`src/rtl/sht30_pkg.sv`:
```
// Shared types and constants for the SHT30 sensor emulator.
package sht30_pkg;

    typedef enum logic [3:0] {
        IDLE,
        ADDR,
        ADDR_ACK,
        CMD_HI,
        ACK1,
        CMD_LO,
        ACK2,
        TX_BYTE,
        M_ACK,
        IGNORE
    } state_t;

    localparam logic [15:0] CMD_MEAS       = 16'h2400;
    localparam logic [15:0] CMD_SOFT_RESET = 16'h30A2;

    localparam logic [7:0]  CRC_POLY = 8'h31;
    localparam logic [7:0]  CRC_INIT = 8'hFF;

endpackage

```
`src/rtl/sht30_crc8.sv`:
```
// Sensirion CRC-8 (poly 0x31, init 0xFF, no reflection, no final XOR)
// over a 16-bit word, MSB byte first.
module sht30_crc8
    import sht30_pkg::*;
(
    input  logic [15:0] data,
    output logic [7:0]  crc
);

    // Bit-serial CRC unrolled across all 16 data bits.
    always_comb begin
        logic [7:0] c;
        c = CRC_INIT;
        for (int i = 15; i >= 0; i--) begin
            if (c[7] ^ data[i]) c = {c[6:0], 1'b0} ^ CRC_POLY;
            else                c = {c[6:0], 1'b0};
        end
        crc = c;
    end

endmodule

```
`src/rtl/sht30_responder.sv`:
```
// I2C slave emulating an SHT30: accepts a 16-bit command, and after the
// measurement command returns temp MSB/LSB/CRC, hum MSB/LSB/CRC.
module sht30_responder #(
    parameter logic [6:0]  I2C_ADDR    = 7'h44,
    parameter logic [15:0] CMD_MEAS    = 16'h2400,
    parameter int          SYNC_STAGES = 2
) (
    input  logic        clk_50M,
    input  logic        rst,
    input  logic        scl_in,
    input  logic        sda_in,
    output logic        sda_oe,
    input  logic [15:0] temp_raw,
    input  logic [15:0] hum_raw,
    output logic        cmd_valid,
    output logic [15:0] cmd,
    output logic        meas_pending,
    output logic        bus_busy
);
    import sht30_pkg::*;

    localparam int SS = (SYNC_STAGES < 2) ? 2 : SYNC_STAGES;

    logic [SS-1:0] scl_sync, sda_sync;
    logic          scl_q, sda_q, scl_s, sda_s;
    logic          scl_rise, scl_fall, start_c, stop_c;

    state_t      state, state_n;
    logic [3:0]  cnt, cnt_n;
    logic [7:0]  sh, sh_n, cmd_hi, hi_n;
    logic [2:0]  idx, idx_n;
    logic        mack, mack_n, oe_n, cv_n, pend_n, busy_n, snap;
    logic [15:0] cmd_n, t_snap, h_snap;
    logic [7:0]  crc_t, crc_h, crc_t_w, crc_h_w, tx_cur, tx_next;
    logic [47:0] buf_flat;

    sht30_crc8 u_crc_t (.data(temp_raw), .crc(crc_t_w));
    sht30_crc8 u_crc_h (.data(hum_raw),  .crc(crc_h_w));

    function automatic logic [7:0] pick(input logic [47:0] b, input logic [2:0] i);
        case (i)
            3'd0:    return b[47:40];
            3'd1:    return b[39:32];
            3'd2:    return b[31:24];
            3'd3:    return b[23:16];
            3'd4:    return b[15:8];
            default: return b[7:0];
        endcase
    endfunction

    // Synchronizers plus one extra sample for edge detection; idle bus = 1.
    always_ff @(posedge clk_50M) begin
        if (rst) begin
            scl_sync <= '1;
            sda_sync <= '1;
            scl_q    <= 1'b1;
            sda_q    <= 1'b1;
        end else begin
            scl_sync <= {scl_sync[SS-2:0], scl_in};
            sda_sync <= {sda_sync[SS-2:0], sda_in};
            scl_q    <= scl_sync[SS-1];
            sda_q    <= sda_sync[SS-1];
        end
    end

    assign scl_s    = scl_sync[SS-1];
    assign sda_s    = sda_sync[SS-1];
    assign scl_rise = scl_s & ~scl_q;
    assign scl_fall = ~scl_s & scl_q;
    // SCL must be stable high in both samples, so a simultaneous change is an SCL edge only.
    assign start_c  = scl_s & scl_q & ~sda_s & sda_q;
    assign stop_c   = scl_s & scl_q & sda_s & ~sda_q;

    assign buf_flat = {t_snap, crc_t, h_snap, crc_h};
    assign tx_cur   = pick(buf_flat, idx);
    assign tx_next  = pick(buf_flat, idx + 3'd1);

    // Protocol FSM: START/STOP take priority over bit handling.
    always_comb begin
        state_n = state;
        cnt_n   = cnt;
        sh_n    = sh;
        hi_n    = cmd_hi;
        idx_n   = idx;
        mack_n  = mack;
        oe_n    = sda_oe;
        cv_n    = 1'b0;
        cmd_n   = cmd;
        pend_n  = meas_pending;
        busy_n  = bus_busy;
        snap    = 1'b0;
        if (stop_c) begin
            state_n = IDLE;
            oe_n    = 1'b0;
            busy_n  = 1'b0;
        end else if (start_c) begin
            state_n = ADDR;
            cnt_n   = 4'd0;
            oe_n    = 1'b0;
            busy_n  = 1'b1;
        end else begin
            case (state)
                ADDR, CMD_HI, CMD_LO: begin
                    if (scl_rise && cnt < 4'd8) begin
                        sh_n  = {sh[6:0], sda_s};
                        cnt_n = cnt + 4'd1;
                    end else if (scl_fall && cnt == 4'd8) begin
                        cnt_n = 4'd0;
                        case (state)
                            ADDR: begin
                                if (sh[7:1] == I2C_ADDR && (!sh[0] || meas_pending)) begin
                                    state_n = ADDR_ACK;
                                    oe_n    = 1'b1;
                                end else begin
                                    state_n = IGNORE;
                                end
                            end
                            CMD_HI: begin
                                hi_n    = sh;
                                state_n = ACK1;
                                oe_n    = 1'b1;
                            end
                            default: begin
                                state_n = ACK2;
                                oe_n    = 1'b1;
                            end
                        endcase
                    end
                end
                ADDR_ACK: if (scl_fall) begin
                    // sh still holds the address byte; its LSB selects read or write.
                    if (sh[0]) begin
                        state_n = TX_BYTE;
                        idx_n   = 3'd0;
                        cnt_n   = 4'd1;
                        oe_n    = ~t_snap[15];
                    end else begin
                        state_n = CMD_HI;
                        oe_n    = 1'b0;
                    end
                end
                ACK1: if (scl_fall) begin
                    state_n = CMD_LO;
                    oe_n    = 1'b0;
                end
                ACK2: if (scl_fall) begin
                    state_n = IGNORE;
                    oe_n    = 1'b0;
                    cv_n    = 1'b1;
                    cmd_n   = {cmd_hi, sh};
                    if ({cmd_hi, sh} == CMD_MEAS) begin
                        pend_n = 1'b1;
                        snap   = 1'b1;
                    end else if ({cmd_hi, sh} == CMD_SOFT_RESET) begin
                        pend_n = 1'b0;
                    end
                end
                TX_BYTE: if (scl_fall) begin
                    if (cnt == 4'd8) begin
                        state_n = M_ACK;
                        oe_n    = 1'b0;
                        if (idx == 3'd5) pend_n = 1'b0;
                    end else begin
                        oe_n  = ~tx_cur[3'd7 - cnt[2:0]];
                        cnt_n = cnt + 4'd1;
                    end
                end
                M_ACK: begin
                    if (scl_rise) begin
                        mack_n = sda_s;
                    end else if (scl_fall) begin
                        if (!mack && idx != 3'd5) begin
                            state_n = TX_BYTE;
                            idx_n   = idx + 3'd1;
                            cnt_n   = 4'd1;
                            oe_n    = ~tx_next[7];
                        end else begin
                            state_n = IGNORE;
                        end
                    end
                end
                default: oe_n = 1'b0;
            endcase
        end
    end

    // State and datapath registers.
    always_ff @(posedge clk_50M) begin
        if (rst) begin
            state        <= IDLE;
            cnt          <= 4'd0;
            sh           <= 8'h00;
            cmd_hi       <= 8'h00;
            idx          <= 3'd0;
            mack         <= 1'b1;
            sda_oe       <= 1'b0;
            cmd_valid    <= 1'b0;
            cmd          <= 16'h0000;
            meas_pending <= 1'b0;
            bus_busy     <= 1'b0;
            t_snap       <= 16'h0000;
            h_snap       <= 16'h0000;
            crc_t        <= 8'h00;
            crc_h        <= 8'h00;
        end else begin
            state        <= state_n;
            cnt          <= cnt_n;
            sh           <= sh_n;
            cmd_hi       <= hi_n;
            idx          <= idx_n;
            mack         <= mack_n;
            sda_oe       <= oe_n;
            cmd_valid    <= cv_n;
            cmd          <= cmd_n;
            meas_pending <= pend_n;
            bus_busy     <= busy_n;
            if (snap) begin
                t_snap <= temp_raw;
                h_snap <= hum_raw;
                crc_t  <= crc_t_w;
                crc_h  <= crc_h_w;
            end
        end
    end

endmodule

```
`config.mk`:
```
export PLATFORM = ihp-sg13g2
export DESIGN_NAME = sht30_responder
export DESIGN_NICKNAME = d
export VERILOG_FILES = /design/src/rtl/sht30_pkg.sv /design/src/rtl/sht30_crc8.sv /design/src/rtl/sht30_responder.sv
export SDC_FILE = /design/constraint.sdc
export NUM_CORES = 1
export LEC_CHECK = 0
export ABC_AREA = 1
export BUFFER_PORTS_ARGS = -buffer_cell sg13g2_buf_2
export CORE_ASPECT_RATIO = 0.5
export CORE_MARGIN = 24
export CORE_UTILIZATION = 60
export CTS_BUF_LIST = sg13g2_buf_8
export CTS_CLUSTER_SIZE = 6
export DETAILED_ROUTE_END_ITERATION = 10
export PLACE_DENSITY = 0.85
export RECOVER_POWER = 25
export SYNTH_ARGS = -nofsm -noshare
export SYNTH_HDL_FRONTEND = slang
export SYNTH_SLANG_ARGS = --single-unit
```
`constraint.sdc`:
```
create_clock -name clk_50M -period 1.48 [get_ports clk_50M]
set_input_delay 0.074 -clock clk_50M [delete_from_list [all_inputs] [get_ports clk_50M]]
set_output_delay 0.074 -clock clk_50M [all_outputs]
set_load 0.02 [all_outputs]
```
# Word level (Yosys, flattened, before mapping)
# Index checks and enable logic that the tools add are counted.
# classes
n_addsub	3
magnitude_cmp	2
n_eq_ne	50
n_mux	94
bitwise	78
reduce_logical	29
# ops
op	n
6-bit 2-to-1 mux	32
3-bit NOT	30
4-bit 2-to-1 mux	21
8-bit case mux with 5 select lines	2
3-bit != test (second input constant)	15
16-bit by 14-bit == test with 1-bit output (second input constant)	2
10-bit AND reduction	3
1-bit 2-to-1 mux	26
1-bit XOR	26
2-bit != test (second input constant)	12
4-bit case mux with 6 select lines	1
3-bit 2-to-1 mux	6
4-bit by 3-bit == test with 1-bit output (second input constant)	4
4-bit case mux with 4 select lines	1
8-bit AND reduction	2
3-bit by 2-bit == test with 1-bit output (second input constant)	4
4-bit AND reduction	3
1-bit NOT	11
3-bit == test (second input constant)	3
9-bit AND reduction	1
4-bit by 2-bit == test with 1-bit output (second input constant)	2
4-bit == test (second input constant)	2
4-bit case mux with 2 select lines	1
1-bit bitwise AND	7
other kinds (27)	39
# totals
reg_bits	102
input_bits	36
elab_cells	276

# Logic depth before layout (Yosys ltp)
# Gate-level depths: netlist of run 1.
# logic_depth
word_depth	31
depth_mapped	15
depth_no_buf	14

# Modules after synthesis
# From an unflattened synthesis of run 1, not the netlist that was laid out.
# unflattened
hier_cells	786
area_unflattened_um2	11060.3
# modules_own_cells
module	n_inst	cells_each	area_per_inst_um2
sht30_responder	1	636	9521.7
sht30_crc8	2	75	769.3

# Worst setup path before layout of run 1
# No wires, ideal clock.
# synth_path
kind	register -> register
from	reg sh[0]
to	reg crc_t[2]
setup_time_ns	0.121
arrival_ns	1.044
required_time_ns	1.359
setup_slack_ns	0.315
path_stages_with_launch	11
n_path_buf	3
period_less_slack_ns	1.165
path_cell_list	dfrbpq_1 -> buf_4 -> inv_2 -> nand4_1 -> nor2_1 -> nand3_1 -> nor2_2 -> buf_8 -> buf_4 -> o21ai_1 -> nor2_1
# synth_between
elab_chain_len	6
# synth_lines
item	line	rtl
start, declared	sht30_responder.sv:30	logic [7:0] sh, sh_n, cmd_hi, hi_n;
start signal, assigned	sht30_responder.sv:208	sh <= sh_n;
16-bit by 14-bit == test with 1-bit output	sht30_responder.sv:151	if ({cmd_hi, sh} == CMD_MEAS) begin
1-bit 2-to-1 mux	sht30_responder.sv:151	
1-bit 2-to-1 mux	sht30_responder.sv:146	ACK2: if (scl_fall) begin
1-bit 2-to-1 mux	sht30_responder.sv:102	case (state)
1-bit 2-to-1 mux	sht30_responder.sv:96	end else if (start_c) begin
1-bit 2-to-1 mux	sht30_responder.sv:92	if (stop_c) begin
end signal, assigned	sht30_responder.sv:220	crc_t <= crc_t_w;
end, declared	sht30_responder.sv:34	logic [7:0] crc_t, crc_h, crc_t_w, crc_h_w, tx_cur, tx_next;
# No other way between the ends.
# A chain may end at the register's enable or synchronous reset.

# Worst setup path after layout of run 1
# layout_path
from	reg cmd_hi[7]
to	reg crc_t[4]
# layout_between
elab_chain_len	6
# layout_lines
item	line	rtl
start, declared	sht30_responder.sv:30	
start signal, assigned	sht30_responder.sv:209	cmd_hi <= hi_n;
16-bit by 14-bit == test with 1-bit output	sht30_responder.sv:151	
1-bit 2-to-1 mux	sht30_responder.sv:151	
1-bit 2-to-1 mux	sht30_responder.sv:146	
1-bit 2-to-1 mux	sht30_responder.sv:102	
1-bit 2-to-1 mux	sht30_responder.sv:96	
1-bit 2-to-1 mux	sht30_responder.sv:92	
# No other way between the ends.

==> qor.csv, run 1 <==
stage;metric;value;unit
route;viasPerCell;5.64;
synth;synth_most_common_cell;nand2_1;
timing;min_period;1.39;ns
hold_path;holdPathStages;2;
pwr;totalPowerFinal;6.60;mW
timing;final.setup.tns;0;ns
floorplan;core-area;17500;um^2
worst_setup_path;worst_setup_path_end_kind;flip-flop;
outcome;violations;fanout limit;
synth;ys.flop_type;dfrbpq_1;
hold_path;hp-start;scl_in;
timing;max_freq;0.719;GHz
synth;ys_seq_area_share;44.4;%
floorplan;start_util;64.2;%
clocking;cts_tree;built;
floorplan;rows;24;
route;drtAntennaViolNets;0;
timing;rsz0062_at_grt;yes;
worst_setup_path;max_stage_delay;0.19;ns
outcome;outcome;complete, but fails checks;
synth;syn_inst;819;
timing;max-slew-margin-rel;88.4;%
synth;synth_warnings;1;
clocking;clkTransAtPathRegs;0.03;ns
synth;syn_avg_cell_area;13.8;um^2
clocking;ctsRootBufferMaster;buf_8;
synth;yosys-top-cells-count;130 x nand2_1, 114 x inv_1, 108 x o21ai_1;
clocking;clk_path_buf_depth;2;
clocking;clock_sinks;102;
worst_setup_path;r2r_cells;11;
floorplan;num_io_pins;56;
synth;syn-cell-area;11300;um^2
floorplan;dieArea;35000;um^2
finish;final_area;13200;um^2
worst_setup_path;path_cells;inv_2 -> nand4_1 -> nor2_1 -> nand3_1 -> nor2_2 -> buf_8 -> buf_8 -> buf_2 -> nand2_1 -> nor2_1 -> nor2_1;
clocking;cts-htree-levels;4;
floorplan;dieHeight;145;um
finish;drive_gt1_share;10.1;%
clocking;clkLatencyLatePin;0.23;ns
global_route;grt_pass1_vias;5689;
route;drtIter0Drc;432;
synth;synth_top_area_share;44.4;%
global_route;grt_use_total;8.14;%
global_route;grt_first_pass_wirelength;34300;um
worst_setup_path;critPathKind;reg -> reg;
finish;diodes;0;
worst_setup_path;crit_path_start_kind;flip-flop;
timing;hold_viol;0;
placed_design;portBuffers;55;
pwr;p_leak;339;nW
placed_design;place_congestion;0.531;
worst_setup_path;rrSetupSlack;0.09;ns
worst_setup_path;cpMostUsedCell;nor2_1;
route;remaining_drc_errors;0;
pwr;peakVddDrop;14.2;mV
clocking;numCtsBuffers;17;
placed_design;dpl_cell_area;12600;um^2
floorplan;tapCellCount;0;
synth;synth_seq_cells;102;
global_route;grt-ovfl-total;0;
timing;finalSetupViolCount;0;
placed_design;hpwl;17600;um
timing;drv_slew;0;
finish;fin_nets;1063;
hold_path;min_to;scl_sync[0]$_SDFF_PP1_;
timing;fin_crit_sh;93.9;%
timing;max_slew.worst_pin.slew;0.290;ns
worst_setup_path;timing.rr.end;crc_t[4]$_SDFFE_PP0P_;
worst_setup_path;worstPathRequired;1.59;ns
worst_setup_path;arrival;1.50;ns
finish;area_growth;17.1;%
synth;synthTopCellsByArea;dfrbpq_1 44%, o21ai_1 8.7%, nand2_1 8.4%, a21oi_1 8.2%, xnor2_1 6.8%;
synth;ys_types;29;
flow_run;max_cap_viol_count;0;
route;drt-pass1-iter-count;5;
hold_path;hold_class;in -> reg;
floorplan;fp.dieW;242;um
timing;skew;0.00651;ns
route;wl;21700;um
worst_setup_path;critPathLaunch;cmd_hi[7]$_SDFFE_PP0P_;
global_route;grt_max_degree;17;
worst_setup_path;slowest_stage;dfrbpq_1;
route;vias;5833;
pwr;p_per_area;500;nW/um^2
worst_setup_path;crit_path_max_fanout;8;
global_route;antenna_found_initial;0;
worst_setup_path;timing.rr.start;cmd_hi[7]$_SDFFE_PP0P_;
timing;drv_fanout;1;
route;wl_per_cell;20.9;um
synth;synth_largest_area_cell;dfrbpq_1;
## layout make-up
class | count | area [um^2]
clock inverters | 10 | 54.4
multi-input cells | 564 | 5250
tie cells | 102 | 740
fillers | 821 | 4360
flip-flops and latches | 102 | 5000
inverters | 119 | 662
repair buffers | 121 | 1090
clock buffers | 17 | 401
## power breakdown
| part | switching, mW | internal [mW] | total (mW) |
|---|---|---|---|
| clock | 0.700 | 0.858 | 1.56 |
| sequential | 0.0554 | 3.81 | 3.87 |
| combinational | 0.750 | 0.421 | 1.17 |
## cell families after synthesis
logic type             after synthesis  synth area share (%)
AO/OA/AOI/OAI                      220                  17.9
AND/OR/NAND/NOR                    280                  20.3
other                                1                0.0644
buffers and inverters              152                  9.12
flip-flops                         102                  44.4
XOR/XNOR                            64                  8.25
## layout by cell type, fill, tap and decap left out, types with 2 or more instances in the layout
master,synthesis,layout
xnor2_1,53,53
inv_1,114,121
inv_2,5,8
xor2_1,11,11
buf_8,5,23
a22oi_1,10,10
a21oi_1,102,102
dfrbpq_1,102,99
nor4_1,4,4
nand2_1,130,129
nand4_1,7,7
dfrbpq_2,0,3
nor2b_1,2,2
nand2b_1,9,9
buf_1,16,68
nand3_1,31,31
buf_2,7,43
nand2_2,15,16
o21ai_1,108,108
dlygate4sd3_1,0,2
buf_4,5,2
tiehi,1,102
nor2_1,54,52
nor3_1,17,17
nor2_2,5,7
## flip-flops by register name, summed over array words and instances (netlist names), 8 cells and up
register	flops
crc_t	8
cmd_hi	8
t_snap	16
sh	8
crc_h	8
cmd	16
h_snap	16
## worst max path at each step
stage	to	slack, ns
after floorplan	crc_t[2]$_SDFFE_PP0P_	0.31
after global placement	crc_h[5]$_SDFFE_PP0P_	0.11
after detailed placement	crc_t[4]$_SDFFE_PP0P_	0.05
after CTS	crc_t[4]$_SDFFE_PP0P_	0.02
after global routing	h_snap[5]$_SDFFE_PP0P_	-0.04
final	crc_t[4]$_SDFFE_PP0P_	0.09
## worst max-delay path: cells and delay by family, from the launching register on
| kind | cells | cell delay [ns] |
|---|---|---|
| simple gates | 7 | 0.77 |
| buf+inv | 4 | 0.32 |
| flops | 1 | 0.19 |
## metrics by stage
stage	std cells	utilization (%)	hold WS [ns]	setup WS, ns
3_5_place_dp	998	71.8	0.238	0.0491
4_1_cts	1026	74.5	0.00366	0.0220
5_1_grt	1035	75.2	0.00996	-0.0439
2_1_floorplan	920	-	0.171	0.315
6_report	1035	75.2	0.0157	0.0901
3_3_place_gp	998	71.8	0.233	0.106
## layer usage
layer / part of all wire, % / track usage [%] / vias up / routed length (um)
Metal3: 45 / 13.6 / 231 / 9710
Metal4: 4.9 / 0.0246 / 4 / 1070
Metal5: 0.078 / 0 / - / 17
Metal2: 50 / 19.5 / 2545 / 10900
Metal1: - / - / 3053 / -
## timing repair
| action | 4_1_cts | 5_1_grt |
|---|---|---|
| hold buffers | 1 | 1 |
| gates resized for setup | 0 | 21 |
| endpoints found under the hold margin | 1 | 1 |
| setup buffers | 0 | 8 |
| setup endpoints to repair | 0 | 39 |
No activity file was read; power rests on OpenSTA's default activity.
==> run 2, diff against run 1 <==
--- a/config.mk
+++ b/config.mk
@@ -17,4 +17,6 @@
 export RECOVER_POWER = 25
+export SKIP_CTS_REPAIR_TIMING = 1
 export SYNTH_ARGS = -nofsm -noshare
 export SYNTH_HDL_FRONTEND = slang
+export SYNTH_HIERARCHICAL = 1
 export SYNTH_SLANG_ARGS = --single-unit
==> constraint.sdc (replaced) <==
create_clock -name clk_50M -period 1.48 [get_ports clk_50M]
set_input_delay 0.296 -clock clk_50M [delete_from_list [all_inputs] [get_ports clk_50M]]
set_output_delay 0.296 -clock clk_50M [all_outputs]
set_load 0.02 [all_outputs]
==> qor.csv, run 2 <==
stage;metric;value;unit
placed_design;hpwl;17000;um
pwr;p_leak;348;nW
worst_setup_path;worstPathRequired;1.60;ns
synth;synth_seq_cells;102;
worst_setup_path;crit_path_max_fanout;6;
floorplan;fp.dieW;240;um
synth;synth_warnings;5;
finish;mostFrequentLayoutCells;117 x inv_1, 113 x nand2_1, 110 x a21oi_1;
worst_setup_path;slowest_stage;xnor2_1;
clocking;clk_path_buf_depth;2;
synth;yosys-top-cells-count;115 x nand2_1, 112 x inv_1, 110 x a21oi_1;
worst_setup_path;arrival;1.49;ns
timing;max_slew.worst_pin.slew;0.365;ns
finish;final_common_cell;inv_1;
route;wl;21400;um
timing;max-slew-margin-rel;85.5;%
worst_setup_path;cp_top_family;simple AND/OR/NAND/NOR gates;
synth;ys_types;31;
route;drtIter0Drc;403;
timing;finalSetupViolCount;0;
synth;syn_avg_cell_area;14.1;um^2
outcome;violations;fanout limit;
global_route;antenna_found_initial;0;
finish;diodes;0;
clocking;cts-htree-levels;4;
synth;ys.flop_type;dfrbpq_1;
global_route;grt_first_pass_wirelength;34200;um
flow_run;max_cap_viol_count;0;
worst_setup_path;max_stage_delay;0.14;ns
floorplan;start_util;63.5;%
synth;syn_inst;786;
route;wl_per_cell;21.1;um
placed_design;place_congestion;0.496;
route;drt-pass1-iter-count;4;
worst_setup_path;path_cells;buf_2 -> xnor2_1 -> buf_2 -> nand2_1 -> nand2_1 -> xnor2_1 -> nand2_1 -> nand2_1 -> nand2_1 -> nand3b_1 -> nand2_1 -> o21ai_1 -> a21oi_1;
worst_setup_path;worst-path-buf-inv;2;
finish;reg_top3;cmd x16, h_snap x16, t_snap x16;
global_route;grt_use_total;8.16;%
floorplan;num_io_pins;56;
route;drtAntennaViolNets;0;
clocking;numCtsBuffers;17;
placed_design;dp_worst_setup_slack;-0.105;ns
timing;fin_ws;0.104;ns
clocking;ctsRootBufferMaster;buf_8;
floorplan;core-area;17400;um^2
global_route;grt_pass1_vias;5610;
clocking;clkLatencyLatePin;0.23;ns
floorplan;dieHeight;144;um
synth;synthTopCellsByArea;dfrbpq_1 45%, a21oi_1 9.0%, o21ai_1 8.0%, nand2_1 7.5%, xnor2_1 5.6%;
finish;fin_nets;1038;
timing;skew;0.00468;ns
worst_setup_path;worst_setup_path_end_kind;flip-flop;
timing;drv_fanout;1;
synth;synth_most_common_cell;nand2_1;
timing;hold_viol;0;
clocking;cts_tree;built;
route;viasPerCell;5.63;
clocking;clock_sinks;102;
global_route;grt_max_degree;17;
timing;max_freq;0.727;GHz
worst_setup_path;critPathKind;in -> reg;
outcome;outcome;complete, but fails checks;
synth;syn-cell-area;11100;um^2
floorplan;rows;24;
finish;postLayoutCoreUtil;74.4;%
pwr;peakVddDrop;10.1;mV
clocking;clkTransAtPathRegs;0.03;ns
pwr;p_per_area;536;nW/um^2
timing;drv_slew;0;
floorplan;dieArea;34600;um^2
finish;area_growth;17.1;%
worst_setup_path;crit_path_start_kind;input pin;
route;vias;5682;
finish;drive_gt1_share;11.1;%
global_route;grt-ovfl-total;0;
synth;synth_largest_area_cell;dfrbpq_1;
worst_setup_path;cpMostUsedCell;nand2_1;
timing;fin_crit_sh;93.0;%
timing;min_period;1.38;ns
route;remaining_drc_errors;0;
placed_design;portBuffers;55;
hold_path;hold_class;in -> reg;
synth;synth_top_area_share;45.2;%
synth;ys_seq_area_share;45.2;%
floorplan;tapCellCount;0;
-- run 2: cell types whose count changed after synthesis, sizes merged, moves of 3 or more --
cell / before / now
nor2: 59 / 38
nand2: 145 / 125
nand3: 31 / 49
o21ai: 108 / 97
xnor2: 53 / 43
a21oi: 102 / 110
nor2b: 2 / 7
nand4: 7 / 4
nor4: 5 / 2
xor2: 11 / 14
-- run 2: metal layers --
metal   GRT usage, %  vias to the layer above  part of all wire, %  wire length, um
Metal1             -                     2977                    -                -
Metal4             0                        6                  4.9             1040
Metal5             0                        -                 0.22               48
Metal2          20.1                     2496                   51            11000
Metal3          13.2                      203                   43             9280
-- run 2: path summary, 6_finish.rpt --
check | cells past startpoint | to | from | slack [ns]
min | 2 | sda_sync[0]$_SDFF_PP1_ | sda_in | 0.23
min reg2reg | 1 | scl_sync[1]$_SDFF_PP1_ | scl_sync[0]$_SDFF_PP1_ | 0.27
max reg2reg | 12 | t_snap[15]$_SDFFE_PP0P_ | state[2]$_SDFFE_PP0P_ | 0.11
max | 13 | crc_h[6]$_SDFFE_PP0P_ | hum_raw[14] | 0.10
-- run 2: cell families after synthesis --
logic type,after synthesis,synth area share [%]
compound gates,215,17.8
xor+xnor,57,7.48
buf+inv,152,9.81
flops,102,45.2
other cells,1,0.0656
simple gates,259,19.7
-- run 2: through the flow --
step | total power, mW | TNS [ns] | hold slack (ns) | instance area [um^2] | std cells
2_1_floorplan | 5.08 | 0 | 0.253 | 11800 | 887
3_3_place_gp | 5.30 | 0 | 0.255 | 12400 | 971
3_5_place_dp | 5.35 | -0.471 | 0.260 | 12400 | 971
4_1_cts | 6.90 | -0.0293 | 0.213 | 12800 | 998
5_1_grt | 7.26 | -0.00482 | 0.205 | 13000 | 1010
6_report | 6.95 | 0 | 0.225 | 13000 | 1010
-- run 2: final cells by class --
class | count | area (um^2)
Clock buffer | 17 | 401
Fill cell | 798 | 4460
Tie cell | 102 | 740
Clock inverter | 10 | 54.4
Timing Repair Buffer | 131 | 1090
Inverter | 117 | 666
Multi-Input combinational cell | 531 | 5000
Sequential cell | 102 | 5010
-- run 2: power by group --
group          total [mW]  switching (mW)  internal, mW
sequential           3.94          0.0829          3.86
clock                1.55           0.694         0.858
combinational        1.45           0.900         0.551
total                6.95            1.68          5.27
-- run 2: worst reg2reg max path: stages, from the launching register on --
cell and delay, ns:
dfrbpq_2 0.20, nand2_2 0.07, nor2_2 0.10, inv_2 0.05
nor2_2 0.06, inv_1 0.04, nor2_2 0.06, nand3_1 0.13
buf_4 0.13, buf_4 0.10, buf_2 0.12, o21ai_1 0.13
a21oi_1 0.06
